--- src/rtl/sys_read_return.sv ---
// Read-return mux: routes one outstanding read from the selected slave back to the MEM stage,
// with a timeout/illegal-select error path. Optional error counter under SYS_READ_RETURN_ERRCNT_EN.
module sys_read_return #(
  parameter int          W        = 32,
  parameter int          N        = 4,
  parameter int          SELW     = (N > 1) ? $clog2(N) : 1,
  parameter int          TIMEOUT  = 15,
  parameter logic [31:0] ERR_WORD = 32'hDEADBEEF
) (
  input  logic            clk,
  input  logic            rst_n,
  input  logic            req_valid,
  input  logic [SELW-1:0] req_sel,
  output logic            req_ready,
  input  logic [N-1:0]    slv_rvalid,
  input  logic [N*W-1:0]  slv_rdata,
  output logic            rd_valid,
  output logic [W-1:0]    rd_data,
  output logic            rd_err,
  output logic            busy
`ifdef SYS_READ_RETURN_ERRCNT_EN
  ,
  output logic [7:0]      err_count
`endif
);

  localparam int CNTW = $clog2(TIMEOUT + 1);
  localparam logic [W-1:0] ERR_DATA = W'(ERR_WORD);

  typedef enum logic [1:0] {IDLE, WAIT, RESP_ERR} state_t;

  state_t          state, state_next;
  logic [SELW-1:0] sel;
  logic [CNTW-1:0] cnt;
  logic [W-1:0]    rdata_arr [N];
  logic            sel_legal;
  logic            accept;
  logic            hit;
  logic            expire;
  logic            resp_fire;
  logic            resp_err;

  for (genvar i = 0; i < N; i++) begin : g_unpack
    assign rdata_arr[i] = slv_rdata[i*W +: W];
  end

  // A power-of-two slave count leaves no out-of-range select encodings.
  if ((1 << SELW) == N) begin : g_sel_full
    assign sel_legal = 1'b1;
  end else begin : g_sel_partial
    assign sel_legal = (req_sel < SELW'(N));
  end

  assign accept = req_valid && req_ready;
  assign hit    = slv_rvalid[sel];
  assign expire = (cnt == CNTW'(TIMEOUT - 1));

  always_ff @(posedge clk) begin
    if (!rst_n) begin
      state <= IDLE;
    end else begin
      state <= state_next;
    end
  end

  always_comb begin
    state_next = state;
    case (state)
      IDLE: begin
        if (accept) begin
          state_next = sel_legal ? WAIT : RESP_ERR;
        end
      end
      WAIT: begin
        if (hit || expire) begin
          state_next = IDLE;
        end
      end
      RESP_ERR: state_next = IDLE;
      default:  state_next = IDLE;
    endcase
  end

  // Data beats timeout when both land in the same cycle, so resp_err requires !hit.
  always_comb begin
    req_ready = (state == IDLE);
    busy      = (state != IDLE);
    resp_fire = ((state == WAIT) && (hit || expire)) || (state == RESP_ERR);
    resp_err  = (state == RESP_ERR) || ((state == WAIT) && !hit);
  end

  always_ff @(posedge clk) begin
    if (!rst_n) begin
      sel <= '0;
      cnt <= '0;
    end else if (accept && sel_legal) begin
      sel <= req_sel;
      cnt <= '0;
    end else if ((state == WAIT) && !hit && !expire) begin
      cnt <= cnt + CNTW'(1);
    end
  end

  always_ff @(posedge clk) begin
    if (!rst_n) begin
      rd_valid <= 1'b0;
      rd_data  <= '0;
      rd_err   <= 1'b0;
    end else begin
      rd_valid <= resp_fire;
      if (resp_fire) begin
        rd_data <= resp_err ? ERR_DATA : rdata_arr[sel];
        rd_err  <= resp_err;
      end
    end
  end

`ifdef SYS_READ_RETURN_ERRCNT_EN
  always_ff @(posedge clk) begin
    if (!rst_n) begin
      err_count <= 8'h00;
    end else if (resp_fire && resp_err && (err_count != 8'hFF)) begin
      err_count <= err_count + 8'h01;
    end
  end
`endif

endmodule

--- config.mk ---
export PLATFORM = ihp-sg13g2
export DESIGN_NAME = sys_read_return
export DESIGN_NICKNAME = d
export VERILOG_FILES = /design/src/rtl/sys_read_return.sv
export SDC_FILE = /design/constraint.sdc
export NUM_CORES = 1
export LEC_CHECK = 0
export ABC_AREA = 0
export BUFFER_PORTS_ARGS = -buffer_cell sg13g2_buf_2
export CORE_AREA = 20 20 161 122
export CTS_CLUSTER_SIZE = 7
export DETAILED_ROUTE_END_ITERATION = 8
export DIE_AREA = 0 0 181 142
export PLACE_DENSITY_LB_ADDON = 0.25
export SKIP_CTS_REPAIR_TIMING = 1
export SYNTH_ARGS = -nofsm -noshare
export SYNTH_HDL_FRONTEND = slang
export SYNTH_SLANG_ARGS = --single-unit
export TNS_END_PERCENT = 20
--- constraint.sdc ---
create_clock -name clk -period 2.5 [get_ports clk]
set_input_delay 0.125 -clock clk [delete_from_list [all_inputs] [get_ports clk]]
set_output_delay 0.125 -clock clk [all_outputs]
set_load 0.01 [all_outputs]
* Word-level counts from Yosys, hierarchy flattened
Index checks and enable logic that the tools add are counted.
W data, S select, Z words.
** Word-level totals
- Bits in registers :: 42
- Latch bits :: 0
- Memory bits (writable) :: 0
- ROM bits :: 0
- Bits of input ports :: 137
- Memories :: 0
** Cells by class
- $add $sub $neg :: 1
- $mul :: 0
- Divide/modulo/power cells :: 0
- Magnitude comparators :: 2
- Equality and inequality tests :: 5
- Shifts and indexed selects :: 0
- Multiplexer cells :: 9
- Bitwise gates (word level) :: 2
- Reductions and logical operators :: 13
** Operator list (number)
- $mux W32 :: 3
- $bmux W32 S2 :: 1
- $add A4 B1 Y4 const B :: 1
- $eq A4 B4 Y1 const B :: 1
- $logic_and A1 B1 Y1 :: 4
- $mux W2 :: 2
- $pmux W2 S2 :: 1
- $ge A3 B3 Y1 const B :: 1
- $logic_or A1 B1 Y1 :: 3
- $lt A2 B3 Y1 const B :: 1
- $not A2 Y3 :: 1
- $bmux W1 S2 :: 1
- $eq A2 B1 Y1 const B :: 1
- $eq A2 B2 Y1 const B :: 1
- $logic_not A1 Y1 :: 2
- $logic_not A2 Y1 :: 1
- $ne A2 B1 Y1 const B :: 1
- $ne A2 B2 Y1 const B :: 1
- $reduce_and A2 Y1 :: 1
- $reduce_bool A2 Y1 :: 1
- $reduce_or A2 Y1 :: 1
- $mux W1 :: 1
- $not A1 Y1 :: 1

* Depth between registers and ports, before layout
Gate-level depths: netlist of run 1.
- Depth in word-level cells :: 6
- Depth in mapped cells :: 7

* Worst setup path before layout of run 1
No wires, ideal clock.
- Kind :: flip-flop to flip-flop
- Start point :: reg sel[0]
- End point :: reg rd_data[11]
- Data arrival time :: 1.082 ns
- Path slack :: 1.294 ns
- Stages on the path, launching flop included :: 8
- Period minus slack after synthesis :: 1.206 ns
- Cells stage by stage :: dfrbpq_1 -> buf_8 -> mux4_1 -> a21oi_2 -> nand2b_1 -> buf_8 -> buf_16 -> a21oi_2
** On the way
- Cells in the longest elaborated chain, start to end :: 6
- Elaborated cells between the ends (all ways) :: 13
** RTL lines
- from (decl) :: line 33 : logic [SELW-1:0] sel;
- from (signal assigned) :: line 97 : sel <= req_sel;
- $bmux W1 S2 :: line 55 : assign hit = slv_rvalid[sel];
- $mux W1 (implied by the code) :: line 55
- $logic_not A1 Y1 :: line 89 : resp_err = (state == RESP_ERR) || ((state == WAIT) && !hit);
- $logic_and A1 B1 Y1 :: line 89
- $logic_or A1 B1 Y1 :: line 89
- $mux W32 :: line 112 : rd_data <= resp_err ? ERR_DATA : rdata_arr[sel];
- to (signal assigned) :: line 112
- to (decl) :: line 18 : output logic [W-1:0] rd_data,
Several ways; a longest one is shown, not always the timed one. The select of a mux whose other input is x is not followed.
A chain may end at the register's enable or synchronous reset.

* Final worst setup path of run 1
- Start point :: reg sel[0]
- End point :: reg rd_data[13]
Same word-level chain as after synthesis.

==> results of run 1 <==
[cells in the final DEF (no fill, tap or decap), types with 3 or more instances in the layout]
cell type / n
buf_1: 24
dfrbpq_1: 41
nor2b_1: 3
o21ai_1: 33
xnor2_1: 3
buf_2: 172
nor2_1: 6
nand2b_1: 4
a21oi_2: 20
inv_1: 34
nand2_1: 12
buf_8: 9
a21oi_1: 18
tiehi: 41
mux4_1: 33
nor3_1: 4
[routing by layer]
metal	part of all wire (%)	routed length, um
Metal5	0	0
Metal4	0.61	81
Metal3	44	5827
Metal2	56	7374
[cell type report]
cell class	count	area, sq um
fillers	847	7053
clock inverters	7	38.10
inverters	27	147.0
flip-flops and latches	41	2009
multi-input cells	141	2332
tie cells	41	297.6
repair buffers	196	1735
clock buffers	9	212.3
[critical path: cells and delay by family (launching register included)]
kind | cells | cell delay [ns]
AO/OA/AOI/OAI | 2 | 0.23
flip-flops | 1 | 0.32
multiplexers | 1 | 0.39
AND/OR/NAND/NOR | 1 | 0.20
buffers and inverters | 2 | 0.47
[power by group through the flow]
stage	combinational [mW]	sequential (mW)	clock, mW
detailed placement	0.289	0.960	0
finish	0.288	0.951	0.452
CTS	0.290	0.951	0.470
global placement	0.286	0.958	0
floorplan	0.167	0.962	0
global route	0.313	0.954	0.492
[per-stage QoR]
step	power, mW	instances	util, %	setup slack, ns	hold WS, ns
2_1_floorplan	1.128	269	-	1.294	0.2281
3_3_place_gp	1.244	446	47.16	0.8448	0.2784
3_5_place_dp	1.248	446	47.16	0.7649	0.2800
4_1_cts	1.711	462	48.98	0.7523	0.1118
5_1_grt	1.758	462	48.98	0.6288	0.1108
6_report	1.691	462	48.98	0.7663	0.1261
[flip-flops by register name, indices dropped and copies added, names as in the netlist]
register / count
cnt: 4
rd_data: 32
rd_err: 1
rd_valid: 1
sel: 2
state: 1
[cells by family after synthesis]
| kind of cell | synth area share (%) |
|---|---|
| multiplexers | 26.51 |
| other | 0.1530 |
| buffers and inverters | 8.340 |
| flip-flops | 42.35 |
| AO/OA/AOI/OAI | 15.88 |
| XOR/XNOR | 0.9181 |
| AND/OR/NAND/NOR | 5.853 |
[path summary, 6_finish.rpt]
kind	cells past startpoint	startpoint	to
setup / recovery	6	sel[0]	rd_data[13]
hold / removal	3	req_sel[0]	sel[0]
setup reg to reg	6	sel[0]	rd_data[13]
hold reg to reg	2	rd_data[5]	rd_data[5]
==> results.py, run 1 <==
metrics = {
    "status": {
        "status": "finished clean",
    },
    "drt": {
        "first_pass_iters": 4,
        "dr.first_iter.drc_count": 102,
        "finalWirelength_um": 13280,
        "vias": 2431,
        "via_per_inst": 5.262,
        "antenna_left": 0,
        "remaining_drc_errors": 0,
        "wl_per_cell_um": 28.75,
    },
    "floorplanning": {
        "die_area_sq_um": 25700,
        "die_h_um": 142,
        "start_util_pct": 34.31,
        "fp.coreArea_sq_um": 13820,
        "tap_cells": 0,
        "rows": 26,
        "ios": 173,
        "die_x_um": 181,
    },
    "sta": {
        "relSlewSlack_pct": 84.42,
        "slew_viol_final": 0,
        "tightest_slew_ns": 0.3905,
        "grt_setup_unrepaired": "no",
        "setup_violations": 0,
        "finalCriticalPeriod_ns": 1.734,
        "totalNegativeSetupSlack_ns": 0,
        "finalHoldViolCount": 0,
        "fmax_mhz": 576.8,
        "fin_skew_ns": 0.003351,
        "min_period_over_period_pct": 69.35,
        "drv_fanout": 0,
    },
    "global_route": {
        "top_usage_layer": "Metal2",
        "grt_max_degree": 9,
        "grtUsageTotal_pct": 6.903,
        "grt_pass1_vias": 2685,
        "antenna_found_initial": 0,
        "grt-ovfl-total": 0,
        "metal3_usage_pct": 10.91,
        "metal4_usage_pct": 0,
        "metal2_usage_pct": 17.59,
        "grt_pass1_wl_um": 19420,
    },
    "pwr": {
        "powerDensity_nw_per_um2": 249.8,
        "leakage_nw": 475.9,
        "ir_drop_mv": 2.851,
        "netSwitchingPower_uw": 318.0,
        "power_frac_comb_pct": 17.0,
        "p_sw_share_pct": 18.80,
        "internal_power_mw": 1.373,
        "p_seq_share_pct": 56.2,
        "p_clk_share_pct": 26.8,
    },
    "synth": {
        "yosysUniqueCellTypes": 20,
        "synthCells": 229,
        "ys_ff_latch": 41,
        "ys.flop_type": "dfrbpq_1",
        "synth_area_per_cell_sq_um": 20.71,
        "yosys_warnings": 1,
        "synth.top_cell.area_share_pct": 42.35,
        "synth_most_common_cell": "dfrbpq_1",
        "syn_area_sq_um": 4743,
        "netlist_top_cells_count": "41 x dfrbpq_1, 33 x mux4_1, 33 x o21ai_1, 27 x inv_1, 20 x a21oi_2",
        "ys_seq_area_share_pct": 42.35,
        "yosys-top-cells-area": "dfrbpq_1 42%, mux4_1 27%, o21ai_1 6.3%",
        "synth_top_cell_by_area": "dfrbpq_1",
    },
    "critical_path": {
        "crit_chain": "mux4_1, a21oi_2, nand2b_1, buf_1, buf_1, a21oi_2",
        "critPathMaxFanout": 8,
        "crit_slowest_cell": "mux4_1",
        "end_kind": "flop",
        "max_stage_delay_ns": 0.39,
        "cp.arrival_ns": 1.78,
        "worstPathRequired_ns": 2.55,
        "critPathKind": "reg2reg",
        "reg2reg_slack_ns": 0.77,
        "critPathLaunchType": "flop",
    },
    "clock_network": {
        "cts.clk_slew.worst_paths_ns": 0.03,
        "clkSinkCount": 41,
        "clkLatencyLatePin_ns": 0.17,
        "cts_htree_levels": 3,
        "tritoncts": "built",
        "numCtsBuffers": 9,
        "root_buffer": "buf_8",
        "clk_path_buf_depth": 2,
    },
    "min_path": {
        "hold_path.class": "in2reg",
    },
    "finish": {
        "fin_area_sq_um": 6770,
        "nets": 594,
        "syn2layout_area_growth_pct": 42.73,
        "drive_gt1_share_pct": 43.72,
        "diodes": 0,
    },
    "place": {
        "place.port_buffers": 172,
        "place.gp.congestion": 0.6254,
        "dpl_cell_area_sq_um": 6519,
        "hpwl_um": 11320,
    },
    "flow_run": {
        "maxCapViolations": 0,
    },
}
Note: power is estimated with default switching activity, not from simulation.
==> run 2, diff against run 1 <==
clock period = 1.6 ns   (was 2.5 ns; I/O delays follow)
==> results.py, run 2 (same netlist as run 1, synthesis figures left out) <==
metrics = {
    "status": {
        "status": "finished clean",
    },
    "finish": {
        "diodes": 0,
        "layout_commonest_cell": "buf_2",
        "largest_reg_flops": 32,
        "reg_top3": "rd_data x32, cnt x4, sel x2",
        "drive_gt1_share_pct": 43.63,
        "largest_register": "rd_data",
        "syn2layout_area_growth_pct": 42.88,
        "nets": 595,
        "most-common-layout-cells": "172 x buf_2, 41 x dfrbpq_1, 41 x tiehi, 34 x inv_1",
        "nFillCells": 843,
    },
    "floorplanning": {
        "fp.coreArea_sq_um": 13820,
        "start_util_pct": 34.31,
        "ios": 173,
        "die_h_um": 142,
        "die_area_sq_um": 25700,
        "die_x_um": 181,
        "tap_cells": 0,
        "rows": 26,
    },
    "critical_path": {
        "path_buf_inv": 1,
        "crit_slowest_cell": "dfrbpq_1",
        "path_common_cell": "a21oi_2",
        "r2r.worst_path.cells": 5,
        "end_kind": "flop",
        "cp-endpoint": "rd_data[25]",
        "critPathLaunch": "sel[1]",
        "worstPathRequired_ns": 1.65,
        "crit_chain": "mux4_1, a21oi_2, nand2b_1, buf_1, a21oi_2",
        "max_stage_delay_ns": 0.30,
        "critPathKind": "reg2reg",
        "critPathLaunchType": "flop",
        "critical-path-top-delay-family": "flip-flops",
        "reg2reg_to": "rd_data[25]",
        "path_depth": 5,
        "reg2reg_slack_ns": 0.19,
        "critPathMaxFanout": 8,
        "cp.arrival_ns": 1.45,
        "r2r-start": "sel[1]",
    },
    "sta": {
        "fin_ws_ns": 0.1915,
        "drv_fanout": 0,
        "finalHoldViolCount": 0,
        "fin_skew_ns": 0.001670,
        "relSlewSlack_pct": 84.02,
        "tightest_slew_ns": 0.4006,
        "grt_setup_unrepaired": "no",
        "fmax_mhz": 710.0,
        "min_period_over_period_pct": 88.03,
        "finalCriticalPeriod_ns": 1.408,
        "totalNegativeSetupSlack_ns": 0,
        "holdWs_ns": 0.08028,
        "slew_viol_final": 0,
        "setup_violations": 0,
    },
    "drt": {
        "dr.first_iter.drc_count": 96,
        "antenna_left": 0,
        "via_per_inst": 5.186,
        "first_pass_iters": 4,
        "remaining_drc_errors": 0,
        "wl_per_cell_um": 28.45,
        "finalWirelength_um": 13170,
        "vias": 2401,
    },
    "global_route": {
        "metal3_usage_pct": 10.71,
        "metal4_usage_pct": 0,
        "grt-ovfl-total": 0,
        "antenna_found_initial": 0,
        "metal2_usage_pct": 17.59,
        "grt_pass1_wl_um": 19160,
        "top_usage_layer": "Metal2",
        "grtUsageTotal_pct": 6.845,
        "grt_pass1_vias": 2688,
        "grt_max_degree": 9,
    },
    "clock_network": {
        "clkSinkCount": 41,
        "root_buffer": "buf_8",
        "numCtsBuffers": 9,
        "clkLatencyLatePin_ns": 0.17,
        "tritoncts": "built",
        "cts_htree_levels": 3,
        "clk_path_buf_depth": 2,
        "cts.clk_slew.worst_paths_ns": 0.03,
    },
    "place": {
        "place.gp.congestion": 0.6133,
        "place.port_buffers": 172,
        "hpwl_um": 11240,
        "preCtsSetupSlack_ns": 0.1768,
    },
    "flow_run": {
        "maxCapViolations": 0,
    },
    "pwr": {
        "leakage_nw": 476.4,
        "powerDensity_nw_per_um2": 389.0,
        "ir_drop_mv": 4.522,
        "total_power_mw": 2.636,
    },
    "min_path": {
        "hold_path.class": "in2reg",
    },
}
==> run 2: changes by cell type in the layout (fill, tap and decap cells not counted), sizes merged <==
cell	before	now
buf	205	206
==> run 2: worst min path at each step <==
| stage | start | end | slack, ns | cells after the start |
|---|---|---|---|---|
| floorplan | req_sel[1] | sel[1] | 0.18 | 2 |
| global placement | req_sel[1] | sel[1] | 0.25 | 3 |
| detailed placement | req_sel[0] | sel[0] | 0.26 | 3 |
| CTS | req_sel[0] | sel[0] | 0.07 | 3 |
| global route | req_sel[0] | sel[0] | 0.07 | 3 |
| finish | req_sel[0] | sel[0] | 0.08 | 3 |
==> run 2: layout make-up <==
| type | count | area, sq um | share of cell area, % |
|---|---|---|---|
| Clock buffer | 9 | 212.3 | 3.133 |
| Clock inverter | 7 | 38.10 | 0.5622 |
| Inverter | 27 | 147.0 | 2.169 |
| Multi-Input combinational cell | 141 | 2332 | 34.40 |
| Sequential cell | 41 | 2009 | 29.64 |
| Tie cell | 41 | 297.6 | 4.391 |
| Timing Repair Buffer | 197 | 1742 | 25.70 |
==> run 2: power breakdown <==
group	total, mW	internal [mW]	switching [mW]
registers	1.48	1.46	0.0219
logic	0.450	0.256	0.194
clock network	0.702	0.426	0.275
total	2.64	2.15	0.491
==> run 2: per-layer routing <==
layer	wire length (um)	up-vias
Metal5	0	-
Metal4	38	0
Metal3	5680	12
Metal2	7455	1076
Metal1	-	1313
==> run 2: worst min-delay path, cell delays in order <==
cell and delay, ns:
buf_2 0.06, nand2_1 0.03, a21oi_1 0.05
==> run 2: per-stage QoR <==
stage | area (sq um) | instances | util, %
after global routing | 6777 | 463 | 49.03
after floorplan | 5033 | 269 | -
after detailed placement | 6526 | 447 | 47.22
after global placement | 6526 | 447 | 47.22
final | 6777 | 463 | 49.03
after CTS | 6777 | 463 | 49.03
